--- src/rtl/decode_hazard_p.sv ---
// Decode stage: bypassed register file, load-use interlock, branch/jump resolution
// and the ID/EX pipeline register, sequenced by a WAIT/RUN/HALTED controller.
module decode_hazard_p #(
  parameter int DATA_W = 16,
  parameter int NREG   = 8,
  localparam int REG_W = $clog2(NREG)
) (
  input  logic              clk,
  input  logic              rst,
  input  logic              in_valid,
  output logic              in_ready,
  input  logic [REG_W-1:0]  rs_sel,
  input  logic [REG_W-1:0]  rt_sel,
  input  logic              rs_used,
  input  logic              rt_used,
  input  logic [REG_W-1:0]  dst_sel,
  input  logic              dst_wr,
  input  logic              dst_is_load,
  input  logic [DATA_W-1:0] pc,
  input  logic [DATA_W-1:0] imm,
  input  logic              br_en,
  input  logic [1:0]        br_op,
  input  logic              jmp,
  input  logic              jmp_reg,
  input  logic              halt_in,
  input  logic              wb_en,
  input  logic [REG_W-1:0]  wb_sel,
  input  logic [DATA_W-1:0] wb_data,
  output logic              out_valid,
  output logic [DATA_W-1:0] out_rs_data,
  output logic [DATA_W-1:0] out_rt_data,
  output logic [DATA_W-1:0] out_imm,
  output logic [REG_W-1:0]  out_dst_sel,
  output logic              out_dst_wr,
  output logic              out_is_load,
  output logic              redirect,
  output logic [DATA_W-1:0] redirect_pc,
  output logic              halted,
  output logic              err
);

  localparam logic [1:0] stWait   = 2'd0;
  localparam logic [1:0] stRun    = 2'd1;
  localparam logic [1:0] stHalted = 2'd2;

  logic [DATA_W-1:0] regFile [NREG];
  logic [1:0]        state;
  logic [DATA_W-1:0] rsData;
  logic [DATA_W-1:0] rtData;
  logic              loadUseStall;
  logic              accept;
  logic              brTaken;
  logic              multiCtrl;

  // A write in flight this cycle is visible to the reader immediately.
  assign rsData = (wb_en && wb_sel == rs_sel) ? wb_data : regFile[rs_sel];
  assign rtData = (wb_en && wb_sel == rt_sel) ? wb_data : regFile[rt_sel];

  assign loadUseStall = out_valid & out_is_load & out_dst_wr &
                        ((rs_used & (rs_sel == out_dst_sel)) |
                         (rt_used & (rt_sel == out_dst_sel)));

  assign in_ready  = (state == stRun) & ~loadUseStall;
  assign accept    = in_valid & in_ready;
  assign halted    = (state == stHalted);
  assign multiCtrl = (jmp & jmp_reg) | (jmp & br_en) | (jmp_reg & br_en);

  always_comb begin
    brTaken = 1'b0;
    case (br_op)
      2'b00:   brTaken = (rsData == '0);
      2'b01:   brTaken = (rsData != '0);
      2'b10:   brTaken = rsData[DATA_W-1];
      default: brTaken = ~rsData[DATA_W-1];
    endcase
  end

  assign redirect = accept & (jmp | jmp_reg | (br_en & brTaken));

  // jmp_reg outranks every other control source when several are set.
  always_comb begin
    redirect_pc = pc;
    if (redirect) begin
      if (jmp_reg) redirect_pc = rsData + imm;
      else         redirect_pc = pc + imm;
    end
  end

  always_ff @(posedge clk or negedge rst) begin
    if (!rst) begin
      for (int i = 0; i < NREG; i++) regFile[i] <= '0;
    end else if (wb_en) begin
      regFile[wb_sel] <= wb_data;
    end
  end

  always_ff @(posedge clk or negedge rst) begin
    if (!rst) begin
      state <= stWait;
      err   <= 1'b0;
    end else begin
      case (state)
        stWait:   state <= stRun;
        stRun:    if (accept && halt_in) state <= stHalted;
        stHalted: state <= stHalted;
        default:  state <= stWait;
      endcase
      if (accept && multiCtrl) err <= 1'b1;
    end
  end

  // Every cycle loads either the accepted instruction or an all-zero bubble.
  always_ff @(posedge clk or negedge rst) begin
    if (!rst) begin
      out_valid   <= 1'b0;
      out_rs_data <= '0;
      out_rt_data <= '0;
      out_imm     <= '0;
      out_dst_sel <= '0;
      out_dst_wr  <= 1'b0;
      out_is_load <= 1'b0;
    end else if (accept) begin
      out_valid   <= 1'b1;
      out_rs_data <= rsData;
      out_rt_data <= rtData;
      out_imm     <= imm;
      out_dst_sel <= dst_sel;
      out_dst_wr  <= dst_wr;
      out_is_load <= dst_is_load;
    end else begin
      out_valid   <= 1'b0;
      out_rs_data <= '0;
      out_rt_data <= '0;
      out_imm     <= '0;
      out_dst_sel <= '0;
      out_dst_wr  <= 1'b0;
      out_is_load <= 1'b0;
    end
  end

endmodule

--- config.mk ---
export PLATFORM = ihp-sg13g2
export DESIGN_NAME = decode_hazard_p
export DESIGN_NICKNAME = d
export VERILOG_FILES = /design/src/rtl/decode_hazard_p.sv
export SDC_FILE = /design/constraint.sdc
export NUM_CORES = 1
export LEC_CHECK = 0
export ABC_AREA = 1
export BUFFER_PORTS_ARGS = -buffer_cell sg13g2_buf_2
export CORE_ASPECT_RATIO = 1.4
export CORE_MARGIN = 25
export CORE_UTILIZATION = 50
export CTS_BUF_LIST = sg13g2_buf_16
export DETAILED_ROUTE_END_ITERATION = 12
export GPL_TIMING_DRIVEN = 0
export PLACE_DENSITY = 0.78
export SLEW_MARGIN = 20
export SYNTH_ARGS = -nofsm -noshare
export SYNTH_HDL_FRONTEND = slang
export SYNTH_SLANG_ARGS = --single-unit
export TNS_END_PERCENT = 30
--- constraint.sdc ---
create_clock -name clk -period 4.7 [get_ports clk]
set_input_delay 0 -clock clk [delete_from_list [all_inputs] [get_ports clk]]
set_output_delay 0 -clock clk [all_outputs]
set_load 0.02 [all_outputs]
==> results of run 1 <==
[stage by stage]
step / instance area, sq um / util
2_1_floorplan: 18900 / -
3_3_place_gp: 20200 / 0.543
3_5_place_dp: 21100 / 0.569
4_1_cts: 24000 / 0.647
5_1_grt: 24000 / 0.647
6_report: 24000 / 0.647
[synth_stat cells]
library cell and n:
buf_4 10, xor2_1 8, nand2_1 220, nor2_1 113, nor3_1 2, nor4_1 1
a221oi_1 13, nor2_2 1, nand4_1 5, dfrbpq_1 185, o21ai_1 257, nand3b_1 15
and3_1 1, a21o_1 5, and2_1 2, inv_2 3, a22oi_1 4, nand3_1 47
inv_1 118, nand2b_1 25, a21oi_1 183, nor2b_1 15, xnor2_1 14, buf_2 7
nand2_2 12, buf_8 8, buf_1 70, inv_8 1
[flip-flops by register name (all words and copies together), names as in the netlist]
signal / count
out_is_load: 1
out_imm: 16
regFile: 128
err: 1
out_rt_data: 16
out_dst_sel: 3
state: 2
out_rs_data: 16
out_valid: 1
out_dst_wr: 1
[layout by cell type, fill, tap and decap left out, drive strengths merged]
| cell | count |
|---|---|
| a21oi | 183 |
| nand3b | 15 |
| nand3 | 47 |
| o21ai | 257 |
| a221oi | 13 |
| and3 | 1 |
| and2 | 2 |
| a21o | 5 |
| nor4 | 1 |
| a22oi | 4 |
| xnor2 | 14 |
| nor2 | 114 |
| nor2b | 15 |
| nor3 | 2 |
| dfrbpq | 185 |
| inv | 129 |
| xor2 | 8 |
| dlygate4sd3 | 39 |
| nand2b | 25 |
| buf | 413 |
| nand4 | 5 |
| nand2 | 232 |
[kinds of logic after synthesis]
logic type             synth area share
AO/OA/AOI/OAI                     0.227
buffers and inverters            0.0840
XOR/XNOR                         0.0169
AND/OR/NAND/NOR                   0.193
flip-flops                        0.479
[worst min-delay path by stage]
stage	to	cells after the start
after floorplan	state[0]	1
after global placement	state[0]	2
after detailed placement	out_dst_sel[1]	2
after CTS	err	4
after global routing	err	4
final	err	4
[layer usage]
layer | track usage | up-vias
Metal4 | 0.0565 | 49
Metal1 | - | 5348
Metal3 | 0.181 | 1131
Metal2 | 0.331 | 5620
Metal5 | 0.000645 | -
[cell type report]
class | instances | area [sq um]
plain buffers | 95 | 905
clock buffers | 49 | 2220
inverters | 122 | 682
multi-input cells | 943 | 8260
fillers | 1824 | 13100
repair buffers | 308 | 2840
flip-flops and latches | 185 | 9060
clock inverters | 7 | 38.1
[where the power goes]
group | total [W] | internal (W) | switching [W]
logic | 0.000856 | 0.000303 | 0.000553
registers | 0.00258 | 0.00247 | 0.000110
clock network | 0.00212 | 0.00151 | 0.000604
[worst max-delay path, delay by kind of cell]
kind | cells | cell delay (ns)
buffers and inverters | 15 | 2.42
AND/OR/NAND/NOR | 8 | 0.93
AO/OA/AOI/OAI | 6 | 0.67
==> flow_summary.ini, run 1 <==
[setup_path]
critPathArrivalTime_ns = 4.03
reg2reg_slack_ns = 2.57
crit_type = in2out
endpoint = redirect_pc[8]
worstReg2RegStart = out_dst_sel[1]
critPathLaunch = rs_sel[2]
cp-start-kind = primary input
cpMostUsedCell = buf_1
cp_slowest_cell = buf_1
r2r_cells = 11
cp-end-kind = primary output
reg2reg_to = out_rt_data[10]
cpPeakStageDelay_ns = 0.27
worstPathMaxFanout = 8
worstPathRequired_ns = 4.70

[pwr]
total_power_w = 0.00556
p_leak_nw = 1010
p_per_area_nw_per_um2 = 232
peakVddDrop_uv = 6770

[timing]
fmax_mhz = 248
skew_ns = 0.0108
setup_violations = 0
setup_ws_ns = 0.672
max-slew-margin-rel = 0.831
whs_ns = 0.0218
rsz0062_at_grt = no
worstMarginPinSlew_ns = 0.424
finalSetupTns_ns = 0
hold_violations = 0
layout_min_cycle_time_ns = 4.03
drv_fanout = 1
slew_violations = 0
finalCritPeriodShare = 0.857

[final_layout]
fin_cells = 1709
drive_gt1_frac = 0.135
fin_nets = 1778
diodes = 0
area_growth_pct = 27.0

[clock_network]
clock-root-buffer = buf_16
post-cts-setup-buffer-count = 0
ctsResizeCount = 0
cts_sinks = 185
clkLatencyLatePin_ns = 0.29
htree_levels = 5
cts-buffers-inserted = 49
cts_tree = done
clk_pin_slew_worst_paths_ns = 0.02
holdBufCountCts = 39
cts_buffer_depth = 3

[synthesis]
synth_warnings = 1
postSynthCellCount = 1345
synth.distinct_cells = 28
synth_top_area_frac = 0.479
ys_ff_latch = 185
syn_avg_cell_area_sq_um = 14.1
syn_nets = 1419
yosys-top-cells-area = dfrbpq_1, o21ai_1, a21oi_1, nand2_1, nor2_1
netlist.top_cell.by_area = dfrbpq_1
synth_sequential_area_ratio = 0.479
synth_area_sq_um = 18900

[detailed_routing]
drcViolationCount = 0
dr.pass1.iters = 6
wl_metal2_mm = 26.7
routed_wirelength_mm = 62.9
final_antenna_net_count = 0
top_layer = Metal5
drt_iter0_markers = 1295
via_per_inst = 7.11
wire_per_inst_um = 36.8
wl_metal4_mm = 11.8
vias = 12148
metal3_length_mm = 24.2

[global_routing]
first_global_vias = 11275
grt_pass1_wl_mm = 89.5
grt_start_max_net_pins = 17
grt.total_usage = 0.137
gr-total-overflow = 0
antenna_found_initial = 1

[min_path]
hp-class = in2reg
hp-start = jmp

[place]
place_inst = 1614
port_buffers = 139
dpl_worst_slack_ns = 0.877
place_congestion = 0.603
dpl.hpwl_mm = 49.0

[run]
drv_cap = 0

[floorplanning]
std_cell_rows = 60
die_area_sq_um = 60000
die_w_um = 214
start_util = 0.509
die_y_um = 280
taps = 0
core_sq_um = 37100
ioPinCount = 148

[run_status]
violations = max-fanout violations
status = finished, violations left
Power figures use the tool's default switching activity.
==> run 2: changes to the inputs <==
--- a/config.mk
+++ b/config.mk
@@ -5,7 +5,6 @@
 export SDC_FILE = /design/constraint.sdc
 export NUM_CORES = 1
 export LEC_CHECK = 0
-export ABC_AREA = 1
 export BUFFER_PORTS_ARGS = -buffer_cell sg13g2_buf_2
 export CORE_ASPECT_RATIO = 1.4
 export CORE_MARGIN = 25
==> run 2 against run 1 <==
  * The run still ends with max-fanout violations unresolved
  * Combinational power up 20%
  * Register-to-register slack better by 0.13 ns
  * Largest cell class is now multi-input gates
  * Clock skew about the same
  * Sequential share of layout area about the same
  * Utilization down 1.8 points
  * Critical endpoint is now redirect_pc[11]
==> flow_summary.ini, run 2 <==
[pwr]
seqPwrFrac = 0.458
p_per_area_nw_per_um2 = 242
p_leak_nw = 1120
clock_power_share = 0.365
netSwitchingFraction = 0.217
peakVddDrop_uv = 3780
power.switching_w = 0.00126
p_int_w = 0.00455
pwr-share-comb = 0.178

[setup_path]
cpLargestDelayFamily = buffers and inverters
cp-start-kind = primary input
path_cells = buf_8 > buf_1 > xnor2_1 > nand4_1 > buf_4 > buf_1 > buf_8 > buf_1 > buf_8 > buf_1 > mux2_1 > nor4_2 > nand4_1 > o21ai_1 > nand4_1 > nand2_1 > a21o_1 > buf_1 > buf_1 > buf_1 > nand2_1 > o21ai_1 > buf_2
cpMostUsedCell = buf_1
crit_buf_inv = 12
worstPathMaxFanout = 8
cp-end-kind = primary output
critPathArrivalTime_ns = 3.72
cp_slowest_cell = buf_1
reg2reg_slack_ns = 2.70
worstPathRequired_ns = 4.70
cpPeakStageDelay_ns = 0.29
crit_type = in2out

[synthesis]
synth_area_sq_um = 19300
syn_nets = 1006
ys_ff_latch = 185
yosys-top-cells-area = dfrbpq_1, mux2_1, mux4_1, o21ai_1, buf_1
synth_compound_area_frac = 0.0577
synth_comb_area_leader = multiplexers
postSynthCellCount = 932
ys.flop_type = dfrbpq_1
synthMuxAreaShare = 0.278
synth.distinct_cells = 34
ys_top_cells_by_count = dfrbpq_1, mux2_1, buf_1, mux4_1, nand2_1
syn_avg_cell_area_sq_um = 20.8
synth-xor-area-share = 0.0240
synth-simple-area-share = 0.122
synth.most_common_cell = dfrbpq_1
synth_top_area_frac = 0.468
netlist.top_cell.by_area = dfrbpq_1
synth_sequential_area_ratio = 0.468
synth_warnings = 1

[detailed_routing]
vias = 9364
routed_wirelength_mm = 51.8
drcViolationCount = 0
wire_per_inst_um = 41.6
drt_iter0_markers = 756
via_per_inst = 7.53
final_antenna_net_count = 0
dr.pass1.iters = 5

[final_layout]
largest_register_ffs = 128
nFillCells = 1684
area_growth_pct = 24.2
seq_area_sq_um = 9060
layout_common_cells = dfrbpq_1, mux2_1, buf_1
fin_nets = 1313
final_common_cell = dfrbpq_1
regMostFlops = regFile
multiInputGateArea_sq_um = 9330
stdcell_area_sq_um = 24000
drive_gt1_frac = 0.162
diodes = 0

[clock_network]
cts_tree = done
post-cts-setup-buffer-count = 0
holdBufCountCts = 35
cts-buffers-inserted = 49
htree_levels = 5
ctsResizeCount = 0
cts_buffer_depth = 3
cts_sinks = 185
clock-root-buffer = buf_16
clkLatencyLatePin_ns = 0.29
clk_pin_slew_worst_paths_ns = 0.02

[place]
dpl.hpwl_mm = 37.5
place_congestion = 0.556
port_buffers = 127
dpl_cell_area_sq_um = 21200

[timing]
max-slew-margin-rel = 0.770
finalSetupTns_ns = 0
finalCritPeriodShare = 0.792
drv_fanout = 1
setup_violations = 0
layout_min_cycle_time_ns = 3.72
hold_violations = 0
rsz0062_at_grt = no
worstMarginPinSlew_ns = 0.575
skew_ns = 0.0109
fmax_mhz = 268
slew_violations = 0

[global_routing]
grt_start_max_net_pins = 17
first_global_vias = 8936
antenna_found_initial = 0
grt_pass1_wl_mm = 74.7
grt.total_usage = 0.110
gr-total-overflow = 0

[run_status]
status = finished, violations left
violations = max-fanout violations

[floorplanning]
taps = 0
core_sq_um = 38200
die_y_um = 283
start_util = 0.507
die_area_sq_um = 61100
die_w_um = 216
std_cell_rows = 61
ioPinCount = 148

[run]
drv_cap = 0

[min_path]
hp-class = in2reg
==> run 2: power by group through the flow <==
stage               combinational (W)  clock [W]  sequential, W
global placement             0.000923          0        0.00267
detailed placement           0.000975          0        0.00266
global route                  0.00110    0.00218        0.00268
CTS                           0.00102    0.00211        0.00266
floorplan                    0.000631          0        0.00266
finish                        0.00103    0.00212        0.00266
==> run 2: area by class of cell <==
class,instances,area share
repair buffers,256,0.101
inverters,23,0.00521
multi-input cells,637,0.388
plain buffers,87,0.0344
clock buffers,49,0.0925
flip-flops and latches,185,0.377
clock inverters,7,0.00159
==> run 2: stage by stage <==
step           utilization  cells  power, W  hold slack [ns]  setup WS [ns]
4_1_cts              0.628   1242   0.00579          0.00395          0.992
5_1_grt              0.629   1244   0.00597           0.0294          0.671
3_3_place_gp         0.537   1059   0.00359            0.143           2.18
3_5_place_dp         0.554   1151   0.00364            0.152           1.02
6_report             0.629   1244   0.00581           0.0592          0.975
2_1_floorplan            -    932   0.00329           0.0722           2.61
==> run 2: kinds of logic (layout without fill, tap and decap cells) <==
| group | after synthesis | in the layout |
|---|---|---|
| simple gates | 266 | 266 |
| mux | 226 | 226 |
| xor+xnor | 32 | 32 |
| buf+inv | 110 | 422 |
| flops | 185 | 185 |
| compound gates | 113 | 113 |
==> run 2: worst paths after layout <==
check	startpoint	end	cells past startpoint
max reg2reg	out_dst_sel[2]	out_rt_data[6]	10
max	rs_sel[0]	redirect_pc[11]	23
min reg2reg	state[1]	state[0]	1
min in group asynchronous	rst	out_rs_data[9]	2
max in group asynchronous	rst	regFile[121]	5
min	wb_data[5]	regFile[37]	3
==> run 2: metal layers <==
| layer | GRT usage | up-vias | wire, um | share of wire |
|---|---|---|---|---|
| Metal1 | - | 4193 | - | - |
| Metal2 | 0.293 | 4563 | 26600 | 0.51 |
| Metal3 | 0.146 | 590 | 19900 | 0.39 |
| Metal4 | 0.0186 | 18 | 5140 | 0.099 |
| Metal5 | 0 | - | 134 | 0.0026 |
==> run 2: worst min-delay path, cell delays in order <==
cell,delay (ns)
buf_2,0.07
buf_1,0.11
mux2_1,0.13
==> run 3: changes to the inputs <==
--- a/config.mk
+++ b/config.mk
@@ -12,7 +12,7 @@
 export CTS_BUF_LIST = sg13g2_buf_16
 export DETAILED_ROUTE_END_ITERATION = 12
 export GPL_TIMING_DRIVEN = 0
-export PLACE_DENSITY = 0.78
+export PLACE_DENSITY = 0.81
 export SLEW_MARGIN = 20
 export SYNTH_ARGS = -nofsm -noshare
 export SYNTH_HDL_FRONTEND = slang
==> constraint.sdc (replaced) <==
create_clock -name clk -period 3.4 [get_ports clk]
set_input_delay 0 -clock clk [delete_from_list [all_inputs] [get_ports clk]]
set_output_delay 0 -clock clk [all_outputs]
set_load 0.02 [all_outputs]
==> run 3 against run 2 <==
  * The flow still finishes with violations (max-fanout violations)
  * Register-to-register slack worse by 1.4 ns
  * Wire length down 0.15%
  * Sequential cell count unchanged
  * Die area unchanged
  * Non-clock buffer count down 1
  * Utilization down 0.062 points
  * Critical endpoint is now redirect_pc[15]
  * Largest power group unchanged
==> flow_summary.ini, run 3 (same netlist as run 2, synthesis figures left out) <==
[run_status]
status = finished, violations left
violations = max-fanout violations

[final_layout]
area_growth_pct = 24.1
stdcell_area_sq_um = 24000
regMostFlops = regFile
largest_register_ffs = 128
fin_nets = 1312
layout_common_cells = dfrbpq_1, mux2_1, buf_1
final_common_cell = dfrbpq_1
drive_gt1_frac = 0.168
diodes = 0

[place]
dpl_worst_slack_ns = -0.392
dpl_cell_area_sq_um = 21200
port_buffers = 127
dpl.hpwl_mm = 37.2
place_congestion = 0.553

[clock_network]
clkLatencyLatePin_ns = 0.29
cts_sinks = 185
htree_levels = 5
clk_pin_slew_worst_paths_ns = 0.02
cts_buffer_depth = 3
cts-buffers-inserted = 49
clock-root-buffer = buf_16
cts_tree = done

[pwr]
peakVddDrop_uv = 3220
p_per_area_nw_per_um2 = 335
p_leak_nw = 1130

[global_routing]
antenna_found_initial = 1
grt_pass1_wl_mm = 75.2
grt_start_max_net_pins = 17
first_global_vias = 9077
gr-total-overflow = 0
grt.total_usage = 0.110

[setup_path]
worstReg2RegStart = out_dst_sel[1]
crit_type = in2out
worstPathRequired_ns = 3.40
worstPathMaxFanout = 8
critPathArrivalTime_ns = 3.20
cpPeakStageDelay_ns = 0.21
cpMostUsedCell = buf_2
path_cells = buf_8 > buf_2 > xnor2_1 > nand4_1 > buf_4 > buf_2 > buf_8 > buf_2 > buf_8 > buf_2 > mux2_1 > nor4_2 > nand4_1 > buf_4 > o21ai_1 > nand4_1 > a21o_1 > a21o_1 > a221oi_1 > nand3b_1 > or4_1 > buf_2
cp_slowest_cell = or4_1
cpLargestDelayFamily = buffers and inverters
crit_buf_inv = 10
r2r_cells = 11
reg2reg_to = out_rs_data[4]
cp-end-kind = primary output
reg2reg_slack_ns = 1.32
cp-start-kind = primary input
path_depth = 22

[timing]
finalCritPeriodShare = 0.940
setup_ws_ns = 0.204
drv_fanout = 1
worstMarginPinSlew_ns = 0.545
setup_violations = 0
hold_violations = 0
slew_violations = 0
max-slew-margin-rel = 0.783
rsz0062_at_grt = no
layout_min_cycle_time_ns = 3.20
skew_ns = 0.00472
fmax_mhz = 313

[min_path]
hp-start = wb_data[8]
hold_depth = 3
hp-class = in2reg
holdPathEnd = regFile[40]

[detailed_routing]
dr.pass1.iters = 5
wire_per_inst_um = 41.6
via_per_inst = 7.60
vias = 9450
drcViolationCount = 0
final_antenna_net_count = 0
routed_wirelength_mm = 51.7
drt_iter0_markers = 970

[floorplanning]
std_cell_rows = 61
start_util = 0.507
die_w_um = 216
die_area_sq_um = 61100
taps = 0
core_sq_um = 38200
die_y_um = 283
ioPinCount = 148

[run]
drv_cap = 0
==> run 3: changes by cell type in the layout (fill, tap and decap cells not counted), sizes merged <==
| cell | previous run | this run |
|---|---|---|
| buf | 355 | 358 |
| dlygate4sd3 | 37 | 33 |
==> run 3: worst max path at each step <==
stage	startpoint	endpoint	slack, ns
final	rs_sel[0]	redirect_pc[15]	0.20
after global routing	rs_sel[0]	redirect_pc[2]	0.01
after CTS	rs_sel[2]	redirect_pc[3]	0.08
after detailed placement	rs_sel[0]	redirect_pc[3]	-0.39
after global placement	rs_sel[1]	redirect_pc[15]	0.88
after floorplan	rs_sel[2]	redirect_pc[15]	1.31
==> run 3: metal layers <==
layer	up-vias	wire, um	global-route usage
Metal1	4194	-	-
Metal2	4591	26200	0.293
Metal3	647	20100	0.146
Metal4	18	5330	0.0178
Metal5	-	130	0
==> run 3: where the power goes <==
part | internal, W | switching, W
registers | 0.00349 | 0.000205
clock network | 0.00209 | 0.000848
logic | 0.000703 | 0.000713
==> run 3: metrics by stage <==
step / hold slack [ns] / cells / TNS, ns / total power, W / utilization
2_1_floorplan: 0.0722 / 932 / 0 / 0.00455 / -
3_3_place_gp: 0.141 / 1059 / 0 / 0.00495 / 0.537
3_5_place_dp: 0.146 / 1153 / -5.22 / 0.00502 / 0.555
4_1_cts: 0.00718 / 1243 / 0 / 0.00799 / 0.629
5_1_grt: 0.00332 / 1243 / 0 / 0.00825 / 0.629
6_report: 0.0222 / 1243 / 0 / 0.00805 / 0.629
==> run 3: worst min-delay path, delay by kind of cell <==
| kind | cells | cell delay [ns] |
|---|---|---|
| multiplexers | 1 | 0.11 |
| buffers and inverters | 2 | 0.16 |
==> run 3: layout make-up <==
cell class / count / area (sq um)
plain buffers: 87 / 827
clock buffers: 49 / 2220
clock inverters: 7 / 38.1
fillers: 1649 / 14200
inverters: 23 / 125
multi-input cells: 637 / 9330
flip-flops and latches: 185 / 9060
repair buffers: 255 / 2400
==> run 3: timing repair <==
action,in CTS,in global routing
setup buffers,1,0
endpoints found under the hold margin,45,0
hold buffers,33,0
gates resized for setup,3,4
setup endpoints to repair,17,14
pin swaps,1,0
